==> config.mk <==
export PLATFORM = asap7
export DESIGN_NAME = imm_gen_pipe_flat
export DESIGN_NICKNAME = d
export VERILOG_FILES = /design/src/rtl/imm_pkg.sv /design/src/rtl/imm_gen_pipe_if.sv /design/src/rtl/imm_decode.sv /design/src/rtl/imm_gen_pipe.sv /design/src/flat_wrapper.sv
export SDC_FILE = /design/constraint.sdc
export NUM_CORES = 1
export LEC_CHECK = 0
export BUFFER_PORTS_ARGS = -buffer_cell BUFx2_ASAP7_75t_R
export CELL_PAD_IN_SITES_DETAIL_PLACEMENT = 1
export CELL_PAD_IN_SITES_GLOBAL_PLACEMENT = 2
export CORE_MARGIN = 1
export CORE_UTILIZATION = 33
export CORNER = WC
export CTS_BUF_LIST = BUFx16f_ASAP7_75t_R
export CTS_CLUSTER_DIAMETER = 8
export DETAILED_ROUTE_END_ITERATION = 12
export PLACE_DENSITY_LB_ADDON = 0.25
export SETUP_SLACK_MARGIN = 5.0
export SLEW_MARGIN = 20
export SYNTH_ARGS = -nofsm -noshare
export SYNTH_HDL_FRONTEND = slang
export SYNTH_SLANG_ARGS = --single-unit
==> constraint.sdc <==
# times in ps, capacitances in fF
create_clock -name clk -period 360 [get_ports clk]
set_input_delay 36 -clock clk [delete_from_list [all_inputs] [get_ports clk]]
set_output_delay 36 -clock clk [all_outputs]
set_load 2 [all_outputs]
==> src/rtl/imm_pkg.sv <==
// Shared constants and types for the immediate generator pipeline.
package imm_pkg;

   // Default result width.
   localparam int XLEN_DEF = 32;

   // Immediate format selector codes.
   localparam logic [2:0] IMM_I = 3'b000;
   localparam logic [2:0] IMM_S = 3'b001;
   localparam logic [2:0] IMM_B = 3'b010;
   localparam logic [2:0] IMM_J = 3'b011;
   localparam logic [2:0] IMM_U = 3'b100;
   localparam logic [2:0] IMM_Z = 3'b101;

   // Occupancy of the two-entry output buffer.
   typedef enum logic [1:0] {
      BUF_EMPTY = 2'd0,
      BUF_ONE   = 2'd1,
      BUF_FULL  = 2'd2
   } buf_state_e;

endpackage

==> src/rtl/imm_gen_pipe_if.sv <==
// Input and output handshake channels of the immediate generator.
interface imm_gen_pipe_if import imm_pkg::*; #(
   parameter int XLEN = XLEN_DEF
);
   logic            in_valid;
   logic            in_ready;
   logic [24:0]     in_instr;
   logic [2:0]      in_imm_src;
   logic            out_valid;
   logic            out_ready;
   logic [XLEN-1:0] out_imm;
   logic            out_err;

   // Source/sink side (drives instructions, accepts results).
   modport master (
      output in_valid, in_instr, in_imm_src, out_ready,
      input  in_ready, out_valid, out_imm, out_err
   );

   // Block side.
   modport slave (
      input  in_valid, in_instr, in_imm_src, out_ready,
      output in_ready, out_valid, out_imm, out_err
   );
endinterface

==> src/rtl/imm_decode.sv <==
// Combinational immediate decoder. in_instr carries instruction bits [31:7],
// so instruction bit k lives at in_instr[k-7]. The immediate is first built
// at 32 bits and then sign-extended to XLEN, which makes the XLEN=32 result
// identical to the 32-bit definitions.
module imm_decode import imm_pkg::*; #(
   parameter int XLEN = XLEN_DEF
) (
   input  logic [24:0]     in_instr,
   input  logic [2:0]      in_imm_src,
   output logic [XLEN-1:0] imm,
   output logic            err
);

   logic               sign_s;
   logic signed [31:0] raw_s;

   assign sign_s = in_instr[24];

   // Select the 32-bit immediate layout for the requested format.
   always_comb begin
      raw_s = 32'sd0;
      err   = 1'b0;
      case (in_imm_src)
         IMM_I:   raw_s = {{20{sign_s}}, in_instr[24:13]};
         IMM_S:   raw_s = {{20{sign_s}}, in_instr[24:18], in_instr[4:0]};
         IMM_B:   raw_s = {{20{sign_s}}, in_instr[0], in_instr[23:18],
                           in_instr[4:1], 1'b0};
         IMM_J:   raw_s = {{12{sign_s}}, in_instr[12:5], in_instr[13],
                           in_instr[23:14], 1'b0};
         IMM_U:   raw_s = {in_instr[24:5], 12'h000};
         IMM_Z:   raw_s = {27'd0, in_instr[12:8]};
         default: begin
            raw_s = 32'sd0;
            err   = 1'b1;
         end
      endcase
   end

   assign imm = XLEN'(raw_s);

endmodule

==> src/rtl/imm_gen_pipe.sv <==
// Immediate generator with a one-cycle decode stage and a two-entry skid
// buffer on the output. Results are decoded on the input side and stored
// already formed; in_ready is a flop so it never depends on out_ready.
module imm_gen_pipe import imm_pkg::*; #(
   parameter int XLEN  = XLEN_DEF,
   parameter int CNT_W = 8
) (
   input  logic             clk,
   input  logic             rst_n,
   imm_gen_pipe_if.slave    bus,
   output logic [CNT_W-1:0] err_cnt
);

   localparam logic [CNT_W-1:0] CNT_MAX = {CNT_W{1'b1}};

   logic [XLEN-1:0]  dec_imm_s;
   logic             dec_err_s;
   logic             acc_s;
   logic             drn_s;

   buf_state_e       state_q,    state_d;
   logic [XLEN-1:0]  main_imm_q, main_imm_d;
   logic             main_err_q, main_err_d;
   logic [XLEN-1:0]  skid_imm_q, skid_imm_d;
   logic             skid_err_q, skid_err_d;
   logic             out_valid_q, out_valid_d;
   logic             in_ready_q,  in_ready_d;
   logic [CNT_W-1:0] err_cnt_q,  err_cnt_d;

   imm_decode #(.XLEN(XLEN)) u_decode (
      .in_instr   (bus.in_instr),
      .in_imm_src (bus.in_imm_src),
      .imm        (dec_imm_s),
      .err        (dec_err_s)
   );

   assign acc_s = bus.in_valid & in_ready_q;
   assign drn_s = out_valid_q & bus.out_ready;

   // Buffer next-state, data movement and saturating error count.
   always_comb begin
      state_d    = state_q;
      main_imm_d = main_imm_q;
      main_err_d = main_err_q;
      skid_imm_d = skid_imm_q;
      skid_err_d = skid_err_q;
      err_cnt_d  = err_cnt_q;

      case (state_q)
         BUF_EMPTY: begin
            if (acc_s) begin
               main_imm_d = dec_imm_s;
               main_err_d = dec_err_s;
               state_d    = BUF_ONE;
            end else begin
               state_d    = BUF_EMPTY;
            end
         end
         BUF_ONE: begin
            if (acc_s && drn_s) begin
               main_imm_d = dec_imm_s;
               main_err_d = dec_err_s;
               state_d    = BUF_ONE;
            end else if (acc_s) begin
               skid_imm_d = dec_imm_s;
               skid_err_d = dec_err_s;
               state_d    = BUF_FULL;
            end else if (drn_s) begin
               state_d    = BUF_EMPTY;
            end else begin
               state_d    = BUF_ONE;
            end
         end
         BUF_FULL: begin
            // in_ready is low here, so only a drain can happen.
            if (drn_s) begin
               main_imm_d = skid_imm_q;
               main_err_d = skid_err_q;
               state_d    = BUF_ONE;
            end else begin
               state_d    = BUF_FULL;
            end
         end
         default: begin
            state_d = BUF_EMPTY;
         end
      endcase

      if (acc_s && dec_err_s && (err_cnt_q != CNT_MAX)) begin
         err_cnt_d = err_cnt_q + {{(CNT_W-1){1'b0}}, 1'b1};
      end else begin
         err_cnt_d = err_cnt_q;
      end

      out_valid_d = (state_d != BUF_EMPTY);
      in_ready_d  = (state_d != BUF_FULL);
   end

   // State and data registers with synchronous active-low reset.
   always_ff @(posedge clk) begin
      if (!rst_n) begin
         state_q     <= BUF_EMPTY;
         main_imm_q  <= {XLEN{1'b0}};
         main_err_q  <= 1'b0;
         skid_imm_q  <= {XLEN{1'b0}};
         skid_err_q  <= 1'b0;
         out_valid_q <= 1'b0;
         in_ready_q  <= 1'b1;
         err_cnt_q   <= {CNT_W{1'b0}};
      end else begin
         state_q     <= state_d;
         main_imm_q  <= main_imm_d;
         main_err_q  <= main_err_d;
         skid_imm_q  <= skid_imm_d;
         skid_err_q  <= skid_err_d;
         out_valid_q <= out_valid_d;
         in_ready_q  <= in_ready_d;
         err_cnt_q   <= err_cnt_d;
      end
   end

   assign bus.in_ready  = in_ready_q;
   assign bus.out_valid = out_valid_q;
   assign bus.out_imm   = main_imm_q;
   assign bus.out_err   = main_err_q;
   assign err_cnt       = err_cnt_q;

endmodule

==> src/flat_wrapper.sv <==
// flat-port wrapper written by rule: the top's interface ports become plain ports
module imm_gen_pipe_flat import imm_pkg::*;
#(
   parameter int XLEN  = XLEN_DEF,
   parameter int CNT_W = 8
)
  (clk, rst_n, err_cnt, bus_in_valid, bus_in_instr, bus_in_imm_src, bus_out_ready, bus_in_ready, bus_out_valid, bus_out_imm, bus_out_err);
  imm_gen_pipe_if #(.XLEN(XLEN)) bus_i ();
  input  logic clk;
  input  logic rst_n;
  output logic [CNT_W-1:0] err_cnt;
  input wire logic [$bits(bus_i.in_valid)-1:0] bus_in_valid;
  input wire logic [$bits(bus_i.in_instr)-1:0] bus_in_instr;
  input wire logic [$bits(bus_i.in_imm_src)-1:0] bus_in_imm_src;
  input wire logic [$bits(bus_i.out_ready)-1:0] bus_out_ready;
  output wire logic [$bits(bus_i.in_ready)-1:0] bus_in_ready;
  output wire logic [$bits(bus_i.out_valid)-1:0] bus_out_valid;
  output wire logic [$bits(bus_i.out_imm)-1:0] bus_out_imm;
  output wire logic [$bits(bus_i.out_err)-1:0] bus_out_err;
  assign bus_i.in_valid = bus_in_valid;
  assign bus_i.in_instr = bus_in_instr;
  assign bus_i.in_imm_src = bus_in_imm_src;
  assign bus_i.out_ready = bus_out_ready;
  assign bus_in_ready = bus_i.in_ready;
  assign bus_out_valid = bus_i.out_valid;
  assign bus_out_imm = bus_i.out_imm;
  assign bus_out_err = bus_i.out_err;
  imm_gen_pipe #(.XLEN(XLEN), .CNT_W(CNT_W)) u_core (.clk(clk), .rst_n(rst_n), .bus(bus_i), .err_cnt(err_cnt));
endmodule
## Yosys cells after proc, flatten, opt, wreduce, memory -nomap -nowiden

Index checks and enable logic that the tools add are counted.

| cells by class | value |
|---|---|
| bitwise operators | 3 |
| div/mod/pow operators | 0 |
| mux-type cells | 16 |
| multipliers | 0 |
| $add $sub $neg | 1 |
| equal/unequal tests | 12 |
| order comparisons | 0 |
| reductions and logical operators | 10 |
| shifts and indexed selects | 0 |

Operators by type and width:

| operator | number |
|---|---|
| 32-bit case mux with 6 select lines | 1 |
| 32-bit 2-to-1 mux | 3 |
| 32-bit case mux with 3 select lines | 1 |
| 8-bit by 1-bit adder with 8-bit output (second input constant) | 1 |
| 8-bit inequality test (second input constant) | 1 |
| 3-bit by 2-bit == test with 1-bit output (second input constant) | 2 |
| 3-bit == test (second input constant) | 2 |
| 1-bit 2-to-1 mux | 6 |
| 2-bit 2-to-1 mux | 3 |
| 2-bit by 1-bit inequality test with 1-bit output (second input constant) | 3 |
| 2-bit case mux with 3 select lines | 1 |
| 6-bit OR reduction | 1 |
| 4-bit AND reduction | 1 |
| 3-bit by 1-bit == test with 1-bit output (second input constant) | 1 |
| 1-bit logical AND | 3 |
| 3-bit zero test | 1 |
| 1-bit case mux with 3 select lines | 1 |
| 3-bit AND reduction | 1 |
| 3-bit nonzero test | 1 |
| 1-bit AND | 2 |
| 2-bit by 1-bit == test with 1-bit output (second input constant) | 1 |
| 2-bit == test (second input constant) | 1 |
| 2-bit zero test | 1 |
| 2-bit inequality test (second input constant) | 1 |
| 2 further kinds | 2 |

| storage, ports and cells | value |
|---|---|
| bits in registers | 78 |
| word-level logic and storage cells | 50 |
| output and inout bits | 43 |
| bits of input ports | 32 |
| memory bits (writable) | 0 |
| bits in latches | 0 |
| memories | 0 |
| ROM bits | 0 |

## Logic depth before layout (Yosys ltp)

Gate-level depths: netlist of the first run.

| depth | value |
|---|---|
| depth after elaboration | 6 |
| gate-level depth with buffers | 8 |
| gate-level depth less buffers | 5 |

## By module

Synthesis of the first run repeated with hierarchy kept, for this count alone.

| unflattened totals | value |
|---|---|
| cells, all modules | 606 |
| area total of the unflattened synthesis | 70.159 µm² |

By module, submodules not included:

| module | area each (µm²) | sequential area each (µm²) | cells each | times used |
|---|---|---|---|---|
| imm_gen_pipe | 62.067 | 22.745 | 522 | 1 |
| imm_decode | 8.092 | 0.000 | 84 | 1 |

## Worst setup path before layout of the first run

OpenSTA, ideal clock, no wires.

| timing | value |
|---|---|
| path type | register -> register |
| start | register u_core.state_q[1] |
| end | register u_core.main_imm_q[10], in the netlist u_core.bus.out_imm[10] |
| cell stages (with the launch flop) | 8 |
| setup time | 27.6 ps |
| clock period less this slack | 377.3 ps |
| data required time | 332.4 ps |
| path buffers | 3 |
| setup slack | -17.3 ps |
| arrival | 349.8 ps |
| cells stage by stage | DFFHQNx1 -> INVx1 -> AND4x1 -> AO21x2 -> BUFx6f -> BUFx3 -> OA211x2 -> BUFx2 |

| between the ends | value |
|---|---|
| word-level cells in the longest chain between the ends | 3 |
| elaborated cells on any way between the ends | 9 |
| classes of those cells | eq/ne: 5; mux: 1; reduce/logical: 3 |

Ends and longest elaborated chain:

| element | RTL line | RTL |
|---|---|---|
| from (decl) | imm_gen_pipe.sv:21 | `buf_state_e state_q, state_d;` |
| from (signal assigned) | imm_gen_pipe.sv:111 | `state_q <= state_d;` |
| 2-bit == test, or another cell as far along | imm_gen_pipe.sv:49 | `case (state_q)` |
| 2-bit by 1-bit inequality test with 1-bit output (no line) / 3-bit nonzero test (equally long branches) | - |  |
| 4-bit AND reduction (no line) | - |  |
| to (signal assigned) | imm_gen_pipe.sv:103 | `main_imm_q <= {XLEN{1'b0}};` |
| to (signal assigned) | imm_gen_pipe.sv:112 | `main_imm_q <= main_imm_d;` |
| to (decl) | imm_gen_pipe.sv:22 | `logic [XLEN-1:0] main_imm_q, main_imm_d;` |

Several ways; a longest one is shown, not always the timed one.
A chain may end at the register's enable or synchronous reset.

## Final worst setup path of the first run

Same ends and word-level chain as after synthesis.

==> flow_summary.yaml, run 1 <==
status:
  status: "finished with violations"
  violations: "negative setup slack"
final_layout:
  multi_input_area_sq_um: 30.6
  antenna_cells: 0
  seq_area_sq_um: 22.7
  drive_above_1_share: 0.465
  area_growth_pct: 19.7
  fillers: 1166
  fin_nets: 614
timing:
  final_hold_viol_count: 0
  relSlewSlack: 0.666
  rsz0062_at_grt: "yes"
  finalClockSkew_ps: 4.34
  worst_pin_slew_ps: 107
  post-route-period-util: 1.01
  fmax_ghz: 2.74
  finalSetupViolCount: 6
  fin_hold_ws_ps: 40.9
  min_period_ps: 364
  fin_ws_ps: -4.40
  drv_slew: 0
clocking:
  clock_sinks: 78
  clock_latency_ps: 66
  cts_buffers: 9
  clockBufferDepth: 2
  cts-root-buf: "BUFx16f"
  cts_max_level: 3
  ctsHoldBuffers: 0
  clk_pin_slew_ps: 16
  cts_tree: "done"
worst_setup_path:
  cp.arrival_ps: 421
  r2r_slack_ps: -4
  reg2reg_depth: 6
  cp-end-kind: "register"
  start_kind: "register"
  cp.required_ps: 417
  worst-path-max-fanout: 6
  crit_type: "register to register"
yosys:
  synth_area_per_cell_sq_um: 0.123
  yosys.area.top_type: "DFFHQNx1"
  synth_cells: 502
  ys_warn_count: 1
  ys_seq_area_frac: 0.369
  syn-num-nets: 534
  synth_top_area_frac: 0.369
  yosys.cell_count.top_type: "DFFHQNx1"
  ys_ff_latch: 78
  synthArstFlopShare: 0
  yosys-top-cells-area: "DFFHQNx1 (37%), OA21x2 (8.1%), OA211x2 (6.4%)"
  yosys-top-cells-count: "DFFHQNx1 (78), INVx1 (67), OA21x2 (49), NAND2x1 (42), BUFx2 (40)"
  ys_types: 32
  syn_area_sq_um: 61.6
  synth_ff_type: "DFFHQNx1"
place:
  globalplace.congestion: 0.534
  portBuffers: 74
  post-place-ws_ps: -37.3
  hpwl_mm: 1.09
min_path:
  min_path_type: "input port to register"
  hold_depth: 3
detailed_routing:
  wl_m3_um: 736
  drt-total-wl_mm: 1.50
  num_vias: 4642
  drtPass1Iterations: 4
  wl_per_cell_um: 2.18
  first_iter_violations: 102
  top_layer: "M5"
  drc: 0
  ant_nets: 0
  via_per_inst: 6.76
  wl_m4_um: 95
  wirelength_m2_um: 617
floorplan:
  die_width_um: 15.7
  die_area_sq_um: 245
  num_rows: 50
  die_h_um: 15.7
  boundaryPins: 75
  core_sq_um: 184
  start_util: 0.335
global_route:
  grt_start_max_net_pins: 31
  grtUsageTotal: 0.0743
  overflow: 0
  first_global_vias: 4456
  grt_pass1_wl_mm: 2.30
power:
  p_leak_nw: 960
  power_density_mw_per_mm2: 9110
  peakVddDrop_mv: 3.48
flow_run:
  max_cap_violations: 0
-- final cells by class --
cell class,instances,share of cell area
clock buffers,11,0.0479
inverters,70,0.0429
well taps,100,0.0395
clock inverters,5,0.00435
multi-input cells,289,0.415
repair buffers,134,0.142
flip-flops and latches,78,0.308
-- state kept, by name, summed over array words and instances, names as in the netlist --
register and count:
u_core.bus.in_ready 1, u_core.bus.out_valid 1, u_core.skid_imm_q 32, u_core.bus.out_err 1, u_core.err_cnt 8, u_core.state_q 2, u_core.bus.out_imm 32, u_core.skid_err_q 1
-- stage by stage --
stage	TNS, ps	area (sq um)	power [W]	std cells	util
after detailed placement	-863	68.4	0.000413	659	0.372
after global placement	-509	68.4	0.000412	659	0.372
after CTS	-32.3	72.9	0.000672	679	0.397
after global routing	-90.7	73.7	0.000691	687	0.401
final	-13.7	73.7	0.000672	687	0.401
after floorplan	-39.5	61.8	0.000384	502	-
-- routing by layer --
metal / up-vias / global-route usage
M1: 1850 / -
M2: 2544 / 0.168
M3: 202 / 0.149
M4: 46 / 0.0196
M5: 0 / 0.0248
M6: 0 / 0
M7: - / 0
-- path summary, 6_finish.rpt --
path / start / to
max: u_core.state_q[1] / u_core.bus.out_imm[10]
min: bus_in_instr[6] / u_core.skid_imm_q[13]
max reg2reg: u_core.state_q[1] / u_core.bus.out_imm[10]
min reg2reg: u_core.bus.out_imm[11] / u_core.bus.out_imm[11]
-- report_power, final --
group	internal, W	switching (W)	leakage, nW	total, W
combinational	0.0000836	0.0000828	671	0.000167
sequential	0.000240	0.00000867	207	0.000249
clock	0.000167	0.0000889	82.0	0.000256
total	0.000490	0.000180	960	0.000672
-- cells in the final DEF, fill, tap and decap left out, types with 4 or more instances in the layout --
cell / Yosys / routed
INVx2: 1 / 6
NAND2x1: 42 / 41
OA211x2: 34 / 34
AOI21x1: 16 / 16
BUFx16f: 0 / 11
AO221x1: 23 / 23
AND2x2: 19 / 17
OR4x1: 5 / 5
BUFx2: 40 / 113
DFFHQNx1: 78 / 78
INVx3: 2 / 4
BUFx3: 20 / 14
OR3x1: 11 / 11
BUFx6f: 4 / 6
OA21x2: 49 / 49
AO21x1: 36 / 36
OR2x2: 4 / 4
INVx1: 67 / 65
AOI211x1: 4 / 4
AO32x1: 4 / 4
AND3x1: 20 / 20
-- logic make-up (layout without fill, tap and decap cells) --
| logic type | Yosys count | in the layout | share of synthesized area |
|---|---|---|---|
| buffers and inverters | 135 | 220 | 0.138 |
| AND/OR/NAND/NOR | 114 | 114 | 0.170 |
| AO/OA/AOI/OAI | 169 | 169 | 0.307 |
| flip-flops | 78 | 78 | 0.369 |
| XOR/XNOR | 6 | 6 | 0.0161 |
-- what timing repair did --
action	4_1_cts	5_1_grt
pin swaps	9	11
setup buffers	4	6
resized for setup	8	9
setup endpoints to repair	53	63
gates cloned	0	2
hold endpoints to repair	0	0
-- critical path, cell delays in order, from the launching register on --
cell      delay, ps
DFFHQNx1         93
INVx2            22
AND4x2           58
AOI21x1          32
BUFx3            45
OR3x1            49
OA211x2          56
Power figures use the tool's default switching activity.
==> inputs of run 2 (changes only) <==
==> constraint.sdc (replaced) <==
# times in ps, capacitances in fF
create_clock -name clk -period 334 [get_ports clk]
set_input_delay 33.4 -clock clk [delete_from_list [all_inputs] [get_ports clk]]
set_output_delay 33.4 -clock clk [all_outputs]
set_load 2 [all_outputs]
==> run 2 against run 1 <==
  * The run still ends with negative setup slack unresolved
  * Worst setup slack worse by 22 ps
  * Die area unchanged
  * Largest power group is now sequential cells
  * Design area up 2.5%
  * Core utilization up 1.0 points
  * Critical path type unchanged
==> flow_summary.yaml, run 2 (synthesis results as in run 1) <==
status:
  status: "finished with violations"
  violations: "negative setup slack"
timing:
  post-route-period-util: 1.08
  fin_ws_ps: -26.2
  drv_slew: 0
  final_hold_viol_count: 0
  tns_ps: -1175
  finalClockSkew_ps: 4.08
  worst_pin_slew_ps: 140
  rsz0062_at_grt: "yes"
  finalSetupViolCount: 68
  min_period_ps: 360
  relSlewSlack: 0.563
  fmax_ghz: 2.78
place:
  dp_cells: 666
  globalplace.congestion: 0.531
  hpwl_mm: 1.10
  portBuffers: 74
worst_setup_path:
  critPathTopFamily: "compound AO/OA/AOI/OAI gates"
  crit_chain: "BUFx3, AO21x2, AO21x2, OA211x2, AOI211x1"
  r2r_slack_ps: -26
  cpPeakStageDelay_ps: 92
  start_kind: "register"
  cp_slowest_cell: "DFFHQNx1"
  critPathBufInv: 1
  cp.arrival_ps: 399
  crit_start: "u_core.state_q[0]"
  cp-end-kind: "register"
  crit_top_cell: "AO21x2"
  crit_type: "register to register"
  cp.required_ps: 373
  reg2reg_from: "u_core.state_q[0]"
  worst-path-max-fanout: 9
min_path:
  min_path_type: "input port to register"
  hold_path_startpoint: "rst_n"
global_route:
  gr-max-usage-layer: "M2"
  globalRoutem4Util: 0.0196
  grt_pass1_wl_mm: 2.32
  first_global_vias: 4634
  grt_start_max_net_pins: 29
  grtUsageTotal: 0.0743
  use_m2: 0.164
  grtUsagem3: 0.151
  overflow: 0
power:
  power_density_mw_per_mm2: 9260
  switchingPower_w: 0.000190
  seq_power_share: 0.384
  sw_frac_of_total: 0.272
  internal_power_w: 0.000509
  combinationalPowerShare: 0.279
  pwr-share-clk: 0.337
  p_total_w: 0.000700
  p_leak_nw: 1010
  peakVddDrop_mv: 2.70
detailed_routing:
  first_iter_violations: 77
  drt-total-wl_mm: 1.49
  drc: 0
  via_per_inst: 6.82
  num_vias: 4746
  ant_nets: 0
  drtPass1Iterations: 4
  wl_per_cell_um: 2.14
clocking:
  clock_sinks: 78
  clock_latency_ps: 65
  clk_pin_slew_ps: 15
  cts_buffers: 9
  cts_max_level: 3
  cts-root-buf: "BUFx16f"
  clockBufferDepth: 2
  cts_tree: "done"
  ctsHoldBuffers: 0
floorplan:
  die_h_um: 15.7
  die_width_um: 15.7
  boundaryPins: 75
  num_rows: 50
  die_area_sq_um: 245
  start_util: 0.335
  core_sq_um: 184
final_layout:
  most-common-layout-cells: "BUFx2 (107), DFFHQNx1 (78), INVx1 (68)"
  layout_commonest_cell: "BUFx2"
  antenna_cells: 0
  fillers: 1189
  drive_above_1_share: 0.473
  stdcell_count: 696
  seq_area_sq_um: 22.7
  area_growth_pct: 22.7
  fin_nets: 624
  multi_input_area_sq_um: 30.9
flow_run:
  max_cap_violations: 0
-- run 2: cell types whose count changed in the layout (fill, tap and decap cells not counted), sizes merged --
cell and delta:
INV +1, BUF +8
-- run 2: repair_timing --
item                                    4_1_cts  5_1_grt
gates cloned                                  1        1
pin swaps                                    24       17
endpoints found under the setup margin       72       77
gates resized for setup                      20       21
setup buffers                                10        4
-- run 2: through the flow --
stage	util	area, sq um	setup slack (ps)	hold slack (ps)
6_report	0.411	75.6	-26.2	31.9
5_1_grt	0.411	75.6	-37.5	32.8
4_1_cts	0.404	74.3	-20.9	29.6
3_5_place_dp	0.378	69.4	-43.4	87.6
3_3_place_gp	0.378	69.4	-41.5	87.2
2_1_floorplan	-	62.2	-30.4	66.3
-- run 2: layout make-up --
class / instances / area share
clock buffers: 9 / 0.0382
clock inverters: 6 / 0.00405
inverters: 70 / 0.0419
multi-input cells: 289 / 0.409
flip-flops and latches: 78 / 0.301
well taps: 100 / 0.0386
repair buffers: 144 / 0.167
-- run 2: path summary, 6_finish.rpt --
path	end	cells past startpoint
worst max-delay path	u_core.bus.out_imm[11]	5
worst max register to register	u_core.bus.out_imm[11]	5
worst min-delay path	u_core.bus.out_imm[2]	2
worst min register to register	u_core.bus.out_imm[31]	1
-- run 2: power by group through the flow --
stage	logic [W]	registers (W)	clock network [W]
CTS	0.000188	0.000269	0.000238
global placement	0.000175	0.000274	0
finish	0.000195	0.000269	0.000236
floorplan	0.000144	0.000273	0
global route	0.000206	0.000270	0.000245
detailed placement	0.000176	0.000274	0
-- run 2: metal layers --
| layer | routed length (um) | share of wire |
|---|---|---|
| M3 | 720 | 0.48 |
| M6 | 0 | 0 |
| M2 | 630 | 0.42 |
| M4 | 82 | 0.055 |
| M5 | 53 | 0.036 |
| M7 | 0 | 0 |
